**src/rtl/booth_mul_param.sv**
```systemverilog
// booth_mul_param: iterative radix-4 Booth multiplier, signed or unsigned operands.
// Rev 1.0 -- initial release.
`default_nettype none

module booth_mul_param #(
  parameter int WIDTH = 16
) (
  input  logic                 clk,
  input  logic                 rst_n,
  input  logic                 start,
  input  logic                 signed_mode,
  input  logic [WIDTH-1:0]     x,
  input  logic [WIDTH-1:0]     y,
  output logic [2*WIDTH-1:0]   z,
  output logic                 busy,
  output logic                 done
);

  localparam int N  = WIDTH / 2 + 1;
  localparam int E  = WIDTH + 2;           // extended operand width
  localparam int A  = E + 2;               // accumulator width, holds +-2X plus carry-in history
  localparam int CW = (N > 1) ? $clog2(N) : 1;
  localparam logic [CW-1:0] LAST = CW'(N - 1);

  typedef enum logic [1:0] {
    IDLE = 2'd0,
    CALC = 2'd1,
    DONE = 2'd2
  } state_t;

  state_t state, state_nxt;

  logic signed [A-1:0] mul_px, mul_nx, mul_p2x, mul_n2x;
  logic signed [A-1:0] acc;
  logic [E-1:0]        mq;
  logic                q_prev;
  logic [CW-1:0]       cnt;

  logic                accept;
  logic                last_iter;
  logic [E-1:0]        x_ext, y_ext;
  logic signed [A-1:0] x_acc;
  logic [2:0]          group;
  logic signed [A-1:0] addend;
  logic signed [A-1:0] sum;
  logic signed [A-1:0] acc_nxt;
  logic [E-1:0]        mq_nxt;
  logic [2*WIDTH-1:0]  z_nxt;

  assign accept    = start && ((state == IDLE) || (state == DONE));
  assign last_iter = (state == CALC) && (cnt == LAST);

  assign x_ext = signed_mode ? {{2{x[WIDTH-1]}}, x} : {2'b00, x};
  assign y_ext = signed_mode ? {{2{y[WIDTH-1]}}, y} : {2'b00, y};
  assign x_acc = {{2{x_ext[E-1]}}, x_ext};

  assign group = {mq[1:0], q_prev};

  always_comb begin
    addend = '0;
    case (group)
      3'b001, 3'b010: addend = mul_px;
      3'b011:         addend = mul_p2x;
      3'b100:         addend = mul_n2x;
      3'b101, 3'b110: addend = mul_nx;
      default:        addend = '0;
    endcase
  end

  // The two bits shifted out of the accumulator become the next product bits in mq.
  assign sum     = acc + addend;
  assign acc_nxt = {{2{sum[A-1]}}, sum[A-1:2]};
  assign mq_nxt  = {sum[1:0], mq[E-1:2]};
  assign z_nxt   = {acc_nxt[WIDTH-3:0], mq_nxt};

  always_ff @(posedge clk or negedge rst_n) begin
    if (!rst_n) begin
      state <= IDLE;
    end else begin
      state <= state_nxt;
    end
  end

  always_comb begin
    state_nxt = state;
    case (state)
      IDLE:    if (start) state_nxt = CALC;
      CALC:    if (cnt == LAST) state_nxt = DONE;
      DONE:    state_nxt = start ? CALC : IDLE;
      default: state_nxt = IDLE;
    endcase
  end

  always_ff @(posedge clk or negedge rst_n) begin
    if (!rst_n) begin
      mul_px  <= '0;
      mul_nx  <= '0;
      mul_p2x <= '0;
      mul_n2x <= '0;
      acc     <= '0;
      mq      <= '0;
      q_prev  <= 1'b0;
      cnt     <= '0;
    end else if (accept) begin
      mul_px  <= x_acc;
      mul_nx  <= -x_acc;
      mul_p2x <= {x_acc[A-2:0], 1'b0};
      mul_n2x <= -{x_acc[A-2:0], 1'b0};
      acc     <= '0;
      mq      <= y_ext;
      q_prev  <= 1'b0;
      cnt     <= '0;
    end else if (state == CALC) begin
      acc    <= acc_nxt;
      mq     <= mq_nxt;
      q_prev <= mq[1];
      cnt    <= (cnt == LAST) ? '0 : cnt + CW'(1);
    end
  end

  always_ff @(posedge clk or negedge rst_n) begin
    if (!rst_n) begin
      z <= '0;
    end else if (last_iter) begin
      z <= z_nxt;
    end
  end

  assign busy = (state == CALC);
  assign done = (state == DONE);

endmodule

`default_nettype wire

```
**config.mk**
```make
export PLATFORM = asap7
export DESIGN_NAME = booth_mul_param
export DESIGN_NICKNAME = d
export VERILOG_FILES = /design/src/rtl/booth_mul_param.sv
export SDC_FILE = /design/constraint.sdc
export NUM_CORES = 1
export LEC_CHECK = 0
export BUFFER_PORTS_ARGS = -buffer_cell BUFx2_ASAP7_75t_R
export CAP_MARGIN = 5
export CELL_PAD_IN_SITES_DETAIL_PLACEMENT = 2
export CELL_PAD_IN_SITES_GLOBAL_PLACEMENT = 2
export CORE_MARGIN = 1
export CORE_UTILIZATION = 30
export CORNER = BC
export DETAILED_ROUTE_END_ITERATION = 8
export GPL_TIMING_DRIVEN = 0
export PLACE_DENSITY_LB_ADDON = 0.08
export REMOVE_ABC_BUFFERS = 1
export SLEW_MARGIN = 0
export SYNTH_ARGS = -nofsm -noshare
export SYNTH_HDL_FRONTEND = slang
export SYNTH_SLANG_ARGS = --single-unit
```
**constraint.sdc**
```tcl
# times in ps, capacitances in fF
create_clock -name clk -period 508 [get_ports clk]
set_input_delay 101.6 -clock clk [delete_from_list [all_inputs] [get_ports clk]]
set_output_delay 101.6 -clock clk [all_outputs]
set_load 0.5 [all_outputs]
```
==> impl_metrics.csv, run 1 <==
group,metric,value,unit
global_route,grt_pass1_vias,6762,
sta,finalSetupViolCount,0,
clock_tree,clkTransAtPathRegs,27,ps
critical_path,reg2reg_from,"mq[0]",
critical_path,crit_path_max_incr_delay,77,ps
final_layout,most-common-layout-cells,"DFFASRHQNx1, TIEHIx1, INVx1, AO21x1, BUFx2",
global_route,grt-ovfl-total,0,
critical_path,path_max_fanout,32,
yosys,ys_seq_area_share,42.42,%
yosys,netlist_instances,688,
critical_path,rr_worst_depth,11,
drt,firstDrtPassIters,4,
critical_path,reg2reg_slack,74,ps
clock_tree,cts_made_buffers,9,
yosys,ys_seq_elements,108,
critical_path,crit_buf_inv,3,
sta,timing.final.crit_share,94.13,%
worst_hold_path,min_path_type,"in2async",
drt,wire_per_inst,2.355,microns
global_route,grt_most_used_layer,"M2",
placed_design,post_dp_cell_area,108.0,sq um
power_and_ir_drop,pwr_density_cell,23190,nW/um^2
global_route,grt_max_degree,68,
critical_path,crit_family,"buffers and inverters",
final_layout,drive_above_1_share,32.03,%
clock_tree,clk_latency,54,ps
sta,skew,5.229,ps
drt,first_iter_violations,162,
yosys,synth_area_per_cell,0.1403,sq um
global_route,use_m2,16.44,%
sta,tns,0,ps
power_and_ir_drop,leakagePower,54.07,nW
critical_path,crit_slowest_cell,"INVx1",
drt,wirelength,2303,microns
yosys,ys_warn_count,1,
yosys,syn_area,96.52,sq um
floorplanning,pin_count,70,
final_layout,fillers,1803,
floorplanning,initial_core_util,30.30,%
final_layout,area_growth,14.95,%
floorplanning,die_w,19.94,microns
clock_tree,postCtsSetupRepairBufs,0,
sta,worst_slew_pin_slew,217.6,ps
placed_design,gp_congestion,0.5279,
floorplanning,die_area,397.4,sq um
global_route,grt.m4_usage,1.557,%
yosys,synth_ff_type,"DFFASRHQNx1",
sta,hold_violations,0,
critical_path,startpoint_type,"register",
global_route,grt_pass1_wl,3584,microns
drt,drc_errors,0,
critical_path,crit_top_cell,"INVx1",
power_and_ir_drop,max-vdd-ir-drop,3597,uV
floorplanning,coreArea,318.5,sq um
drt,route.vias.total,6854,
critical_path,crit_path_cell_trace,"INVx1, NAND2x2, INVx1, BUFx2",
yosys,synth.distinct_cells,41,
final_layout,fin_nets,878,
outcome,outcome,"completed",
global_route,globalRouteTotalUtil,7.165,%
placed_design,dp.final_hpwl,1658,microns
power_and_ir_drop,p_total,2.573,mW
global_route,grt_use_m3,15.27,%
clock_tree,tritoncts,"done",
floorplanning,rows,66,
final_layout,design_area,111.0,sq um
critical_path,arrival,377,ps
sta,max_freq,2091,MHz
drt,drt.antenna.violating_nets,0,
clock_tree,cts_buffer_depth,2,
clock_tree,ctsHoldBuffers,0,
critical_path,worst_setup_path_end_kind,"output port",
sta,slew_headroom,32.00,%
critical_path,critPathLaunch,"state[0]",
clock_tree,htreeDepth,3,
yosys,async_flop_share,100.0,%
critical_path,reg2reg_to,"acc[12]",
clock_tree,clock_sinks,108,
critical_path,path_class,"reg2out",
job,drv_cap,0,
clock_tree,cts-root-buf,"BUFx4",
placed_design,io_buffers,69,
sta,layout_min_cycle_time,478.2,ps
sta,slew_viol_final,0,
sta,grt_setup_unrepaired,"no",
final_layout,n_antenna_cell,0,
drt,viasPerCell,7.008,
floorplanning,die_y,19.94,microns
critical_path,cp.required,406,ps
## through the flow
| stage | utilization [%] | hold WS [ps] | cells | setup WS [ps] |
|---|---|---|---|---|
| 2_1_floorplan | - | 38.62 | 759 | 112.2 |
| 3_3_place_gp | 33.71 | 40.17 | 960 | 48.71 |
| 3_5_place_dp | 33.91 | 40.65 | 962 | 47.17 |
| 4_1_cts | 34.83 | 36.85 | 978 | 29.07 |
| 5_1_grt | 34.83 | 35.65 | 978 | 8.158 |
| 6_report | 34.83 | 38.94 | 978 | 29.84 |
## power by group
group | total [mW] | leakage, nW | switching, mW | internal (mW)
Clock | 0.194 | 1.44 | 0.129 | 0.0646
Sequential | 0.733 | 12.5 | 0.164 | 0.569
Combinational | 1.65 | 40.1 | 0.734 | 0.912
## state kept, by name, summed over array words and instances (netlist names)
register and flops:
acc 18, cnt 4, mq 18, mul_nx 16
mul_px 17, q_prev 1, state 2, z 32
## logic make-up after synthesis
kind of cell / synth area share [%]
compound gates: 24.14
simple gates: 18.46
xor+xnor: 5.997
buf+inv: 6.692
other cells: 0.04532
fa+ha+maj: 2.251
flops: 42.42
## cell type report
cell class	count	area [sq um]	share of cell area (%)
clock buffers	10	1.094	0.9855
clock inverters	6	1.779	1.603
inverters	85	3.747	3.377
well taps	132	3.849	3.469
flip-flops and latches	108	40.94	36.90
tie cells	108	4.724	4.258
multi-input cells	458	49.13	44.28
repair buffers	71	5.686	5.125
## worst max path at each step
stage | end | cells after the start
after floorplan | acc[12] | 11
after global routing | busy | 4
after CTS | busy | 4
after detailed placement | busy | 4
final | busy | 4
after global placement | busy | 4
## Yosys cell counts (2+ instances only)
library cell	instances	area (sq um)
AND2x2	29	2.537
AND3x1	18	1.575
AND4x1	3	0.3062
AO21x1	78	6.823
AO221x1	7	1.021
AO22x1	2	0.2624
AO31x2	3	0.6998
AO32x1	30	3.499
AOI21x1	2	0.2333
BUFx2	34	2.479
DFFASRHQNx1	108	40.94
INVx1	83	3.630
INVx2	2	0.1166
MAJx2	15	1.968
NAND2x1	31	2.712
NAND3x1	4	0.6415
NOR2x1	27	2.362
OA211x2	7	0.8165
OA21x2	47	4.797
OA222x2	6	1.050
OA22x2	10	1.458
OA33x2	2	0.2916
OAI21x1	9	1.050
OAI22x1	3	0.4374
OR2x2	22	1.925
OR3x1	49	4.287
OR4x1	10	1.021
XNOR2x2	18	2.887
XOR2x2	17	2.726
## layer usage
metal / wire, microns / vias to the layer above
M7: 0 / -
M6: 0 / 0
M5: 47 / 0
M4: 101 / 38
M3: 1153 / 197
M2: 1000 / 4023
M1: - / 2596
## timing repair
item                       4_1_cts  5_1_grt
hold endpoints to repair         0        0
setup endpoints to repair        1        0
resized for setup                1        0
## worst register-to-register path, delay by kind of cell (launching register included)
family / cells / stage delay (ps)
AO/OA/AOI/OAI: 4 / 88
XOR/XNOR: 1 / 28
adder cells (fa/ha/maj): 3 / 75
buffers and inverters: 1 / 60
flip-flops: 1 / 103
AND/OR/NAND/NOR: 2 / 66
No activity file was read; power rests on OpenSTA's default activity.
==> run 2, diff against run 1 <==
CORE_UTILIZATION = 41   (was 30)
clock period = 470 ps   (was 508 ps; I/O delays follow)
==> impl_metrics.csv, run 2 (synthesis results as in run 1) <==
group,metric,value,unit
floorplanning,initial_core_util,41.77,%
placed_design,dp.cells,942,
global_route,globalRouteTotalUtil,9.146,%
critical_path,startpoint_type,"register",
drt,drc_errors,0,
sta,hold_violations,0,
critical_path,path_max_fanout,24,
worst_hold_path,hp-start,"cnt[3]",
clock_tree,htreeDepth,3,
critical_path,worst_setup_path_end_kind,"register",
floorplanning,coreArea,231.1,sq um
final_layout,regMostFlops,"z",
floorplanning,die_y,17.34,microns
critical_path,reg2reg_from,"mq[0]",
critical_path,crit_family,"flip-flops",
clock_tree,cts_made_buffers,9,
sta,skew,5.265,ps
placed_design,pre_cts_slack,7.645,ps
sta,grt_setup_unrepaired,"no",
drt,first_iter_violations,137,
final_layout,design_area,109.7,sq um
final_layout,final_cells,959,
clock_tree,ctsHoldBuffers,0,
clock_tree,clkTransAtPathRegs,25,ps
drt,wirelength,2269,microns
final_layout,most-common-layout-cells,"DFFASRHQNx1, TIEHIx1, INVx1, AO21x1, BUFx2",
power_and_ir_drop,leakagePower,53.97,nW
clock_tree,cts-root-buf,"BUFx4",
clock_tree,tritoncts,"done",
critical_path,crit_top_cell,"MAJx2",
sta,whs,41.72,ps
placed_design,io_buffers,69,
critical_path,reg2reg_to,"acc[12]",
drt,drt.antenna.violating_nets,0,
sta,tns,0,ps
sta,slew_headroom,15.98,%
sta,slew_viol_final,0,
critical_path,arrival,475,ps
floorplanning,die_area,300.8,sq um
drt,wire_per_inst,2.366,microns
drt,firstDrtPassIters,4,
worst_hold_path,min_path_type,"reg2reg",
floorplanning,die_w,17.34,microns
global_route,grt-ovfl-total,0,
power_and_ir_drop,max-vdd-ir-drop,5822,uV
global_route,grt_max_degree,68,
outcome,outcome,"completed",
final_layout,fin_nets,879,
final_layout,largest_reg_flops,32,
placed_design,dp.final_hpwl,1608,microns
placed_design,gp_congestion,0.5839,
power_and_ir_drop,p_total,2.788,mW
critical_path,crit_slowest_cell,"DFFASRHQNx1",
drt,route.vias.total,7177,
power_and_ir_drop,pwr_density_cell,25420,nW/um^2
job,drv_cap,0,
final_layout,final_util,47.47,%
final_layout,n_antenna_cell,0,
worst_hold_path,hold_depth,1,
sta,worst_slew_pin_slew,268.9,ps
final_layout,drive_above_1_share,32.00,%
critical_path,crit_buf_inv,1,
placed_design,post_dp_cell_area,107.4,sq um
worst_hold_path,holdPathEnd,"cnt[3]",
final_layout,reg_top3,"z (32), acc (18), mq (18)",
critical_path,path_class,"reg2reg",
sta,layout_min_cycle_time,436.6,ps
critical_path,reg2reg_slack,33,ps
final_layout,area_growth,13.64,%
critical_path,crit_path_max_incr_delay,107,ps
floorplanning,pin_count,70,
floorplanning,rows,56,
critical_path,cp.required,508,ps
sta,max_freq,2290,MHz
clock_tree,cts_buffer_depth,2,
clock_tree,clock_sinks,108,
critical_path,crit_path_cell_trace,"INVx2, OR4x1, NAND3x1, FAx1, MAJx2, MAJx2, OA31x2, OA21x2, OA211x2, XOR2x2, AO32x1",
clock_tree,clk_latency,53,ps
global_route,grt_pass1_vias,7033,
global_route,grt_pass1_wl,3580,microns
drt,viasPerCell,7.484,
sta,layout_setup_ws,33.40,ps
sta,finalSetupViolCount,0,
critical_path,rr_worst_depth,11,
sta,timing.final.crit_share,92.89,%
==> run 2: worst max-delay path by stage <==
stage                         from  endpoint  slack [ps]  cells past startpoint
after floorplan              mq[0]   acc[12]          74                     11
after global placement    state[0]     z[20]          13                      6
after detailed placement  state[0]     z[20]           8                      6
after CTS                 state[0]      busy          11                      4
after global routing      state[0]      busy          14                      4
final                        mq[0]   acc[12]          33                     11
==> run 2: cell type report <==
class / count / area, sq um
clock buffer: 10 / 0.9914
clock inverter: 6 / 1.108
fill: 1499 / 121.4
inverter: 85 / 3.747
multi-input combinational: 459 / 49.22
sequential: 108 / 40.94
tap: 112 / 3.266
tie: 108 / 4.724
timing repair buffer: 71 / 5.686
==> run 2: timing repair <==
action                                  in CTS  in global routing
resized for setup                            1                  0
setup buffers                                0                  0
endpoints found under the setup margin       1                  1
pin swaps                                    0                  1
cloned                                       0                  1
==> run 2: where the power goes <==
group,internal (mW),switching [mW]
sequential,0.615,0.180
clock,0.0619,0.134
combinational,0.989,0.808
==> run 2: layer usage <==
| metal | track usage (%) | routed length (microns) | part of all wire [%] |
|---|---|---|---|
| M2 | 22.23 | 973 | 43 |
| M3 | 18.73 | 1119 | 49 |
| M4 | 1.401 | 116 | 5.1 |
| M5 | 2.268 | 59 | 2.6 |
| M6 | 0 | 0 | 0 |
| M7 | 0 | 0 | 0 |
==> run 3, diff against run 2 <==
PLACE_DENSITY = 0.88   (was not set)
PLACE_DENSITY_LB_ADDON = not set   (was 0.08)
==> impl_metrics.csv, run 3 (synthesis results as in run 1) <==
group,metric,value,unit
critical_path,path_max_fanout,24,
sta,grt_setup_unrepaired,"no",
floorplanning,initial_core_util,41.77,%
drt,drt.antenna.violating_nets,0,
drt,viasPerCell,7.452,
floorplanning,pin_count,70,
sta,slew_viol_final,0,
sta,worst_slew_pin_slew,209.1,ps
critical_path,crit_path_cell_trace,"INVx2, OR4x1, NAND3x1, FAx1, MAJx2, MAJx2, OA31x2, OA21x2, OA211x2, XOR2x2, AO32x1",
final_layout,most-common-layout-cells,"DFFASRHQNx1, TIEHIx1, INVx1, AO21x1, BUFx2",
critical_path,arrival,476,ps
clock_tree,clkTransAtPathRegs,27,ps
sta,tns,0,ps
critical_path,crit_top_cell,"MAJx2",
sta,skew,5.231,ps
sta,slew_headroom,34.66,%
power_and_ir_drop,pwr_density_cell,25410,nW/um^2
drt,wl_m2,888,microns
drt,route.vias.total,7146,
sta,whs,40.62,ps
power_and_ir_drop,switching_power,1.125,mW
floorplanning,die_w,17.34,microns
critical_path,rr_worst_depth,11,
power_and_ir_drop,p_int,1.677,mW
critical_path,path_class,"reg2reg",
global_route,globalRouteTotalUtil,9.013,%
floorplanning,coreArea,231.1,sq um
clock_tree,clk_latency,53,ps
floorplanning,die_area,300.8,sq um
drt,wl_m3,1143,microns
floorplanning,rows,56,
drt,wirelength,2230,microns
global_route,grt_max_degree,68,
critical_path,crit_family,"flip-flops",
drt,wire_per_inst,2.325,microns
final_layout,regMostFlops,"z",
clock_tree,tritoncts,"done",
clock_tree,htreeDepth,3,
power_and_ir_drop,pwr-share-seq,28.4,%
sta,timing.final.crit_share,93.30,%
critical_path,startpoint_type,"register",
global_route,grt-ovfl-total,0,
sta,hold_violations,0,
global_route,grt_pass1_wl,3568,microns
drt,first_iter_violations,168,
global_route,grt_pass1_vias,6935,
critical_path,worst_setup_path_end_kind,"register",
critical_path,crit_path_max_incr_delay,104,ps
sta,max_freq,2281,MHz
critical_path,cp.required,508,ps
placed_design,gp_congestion,0.5469,
drt,drc_errors,0,
power_and_ir_drop,leakagePower,54.18,nW
drt,dr_wl_m4,156,microns
sta,finalSetupViolCount,0,
critical_path,crit_slowest_cell,"DFFASRHQNx1",
clock_tree,cts_buffer_depth,2,
worst_hold_path,min_path_type,"reg2reg",
final_layout,reg_top3,"z (32), acc (18), mq (18)",
power_and_ir_drop,p_clk_share,7.5,%
placed_design,io_buffers,69,
power_and_ir_drop,max-vdd-ir-drop,5330,uV
floorplanning,die_y,17.34,microns
placed_design,dp.final_hpwl,1624,microns
job,drv_cap,0,
critical_path,crit_cells,11,
power_and_ir_drop,sw_frac_of_total,40.15,%
final_layout,largest_reg_flops,32,
clock_tree,cts-root-buf,"BUFx4",
power_and_ir_drop,combPwrFrac,64.1,%
clock_tree,cts_made_buffers,9,
final_layout,drive_above_1_share,32.00,%
final_layout,n_antenna_cell,0,
clock_tree,ctsHoldBuffers,0,
final_layout,area_growth,14.23,%
clock_tree,clock_sinks,108,
worst_hold_path,hold_depth,1,
drt,firstDrtPassIters,4,
outcome,outcome,"completed",
critical_path,crit_buf_inv,1,
final_layout,fin_nets,879,
sta,layout_min_cycle_time,438.5,ps
run 3: cell count changes in the layout (fill, tap and decap cells not counted), sizes merged:
| cell | change |
|---|---|
| CKINVDC | +2 |
| INV | -2 |
run 3: routing by layer:
layer,vias to the layer above,part of all wire (%),track usage [%]
M2,4155,40,21.13
M3,348,51,19.20
M4,45,7.0,1.622
M1,2598,-,-
M6,0,0,0
M5,0,1.9,1.879
M7,-,0,0
run 3: worst paths after layout:
kind / endpoint / start / slack, ps
hold / removal: cnt[3] / cnt[3] / 41
max in group asynchronous: mul_nx[11] / rst_n / 334
min in group asynchronous: z[4] / rst_n / 53
setup reg to reg: acc[12] / mq[0] / 32
hold reg to reg: cnt[3] / cnt[3] / 41
setup / recovery: acc[12] / mq[0] / 32
run 3: final cells by class:
cell class | count | area, sq um
clock buffer | 10 | 1.152
clock inverter | 6 | 1.531
fill | 1493 | 120.8
inverter | 85 | 3.747
multi-input combinational | 459 | 49.22
sequential | 108 | 40.94
tap | 112 | 3.266
tie | 108 | 4.724
timing repair buffer | 71 | 5.672
run 3: what timing repair did:
action | in CTS | in global routing
cloned | 0 | 1
setup endpoints to repair | 1 | 1
pin swaps | 0 | 1
resized for setup | 1 | 0
setup buffers | 0 | 0
run 3: power by group through the flow:
stage,Sequential [mW],Clock [mW],Combinational [mW]
5_1_grt,0.809,0.221,1.88
6_report,0.795,0.210,1.80
3_3_place_gp,0.801,0,1.75
3_5_place_dp,0.806,0,1.79
2_1_floorplan,0.773,0,1.54
4_1_cts,0.796,0.213,1.80
run 3: worst register-to-register path, stage by stage (launching register included):
cell and delay [ps]:
DFFASRHQNx1 104, INVx2 59, OR4x1 48, NAND3x1 21, FAx1 24, MAJx2 29, MAJx2 22, OA31x2 22
OA21x2 20, OA211x2 28, XOR2x2 29, AO32x1 18
run 3: through the flow:
step	instances	total power, mW	utilization (%)	setup WS, ps	cell area (sq um)
after floorplan	759	2.314	-	74.19	98.49
after global placement	940	2.548	46.21	34.89	106.8
after detailed placement	942	2.598	46.49	27.23	107.4
after CTS	958	2.807	47.68	15.46	110.2
after global routing	959	2.909	47.72	19.51	110.3
final	959	2.802	47.72	31.51	110.3
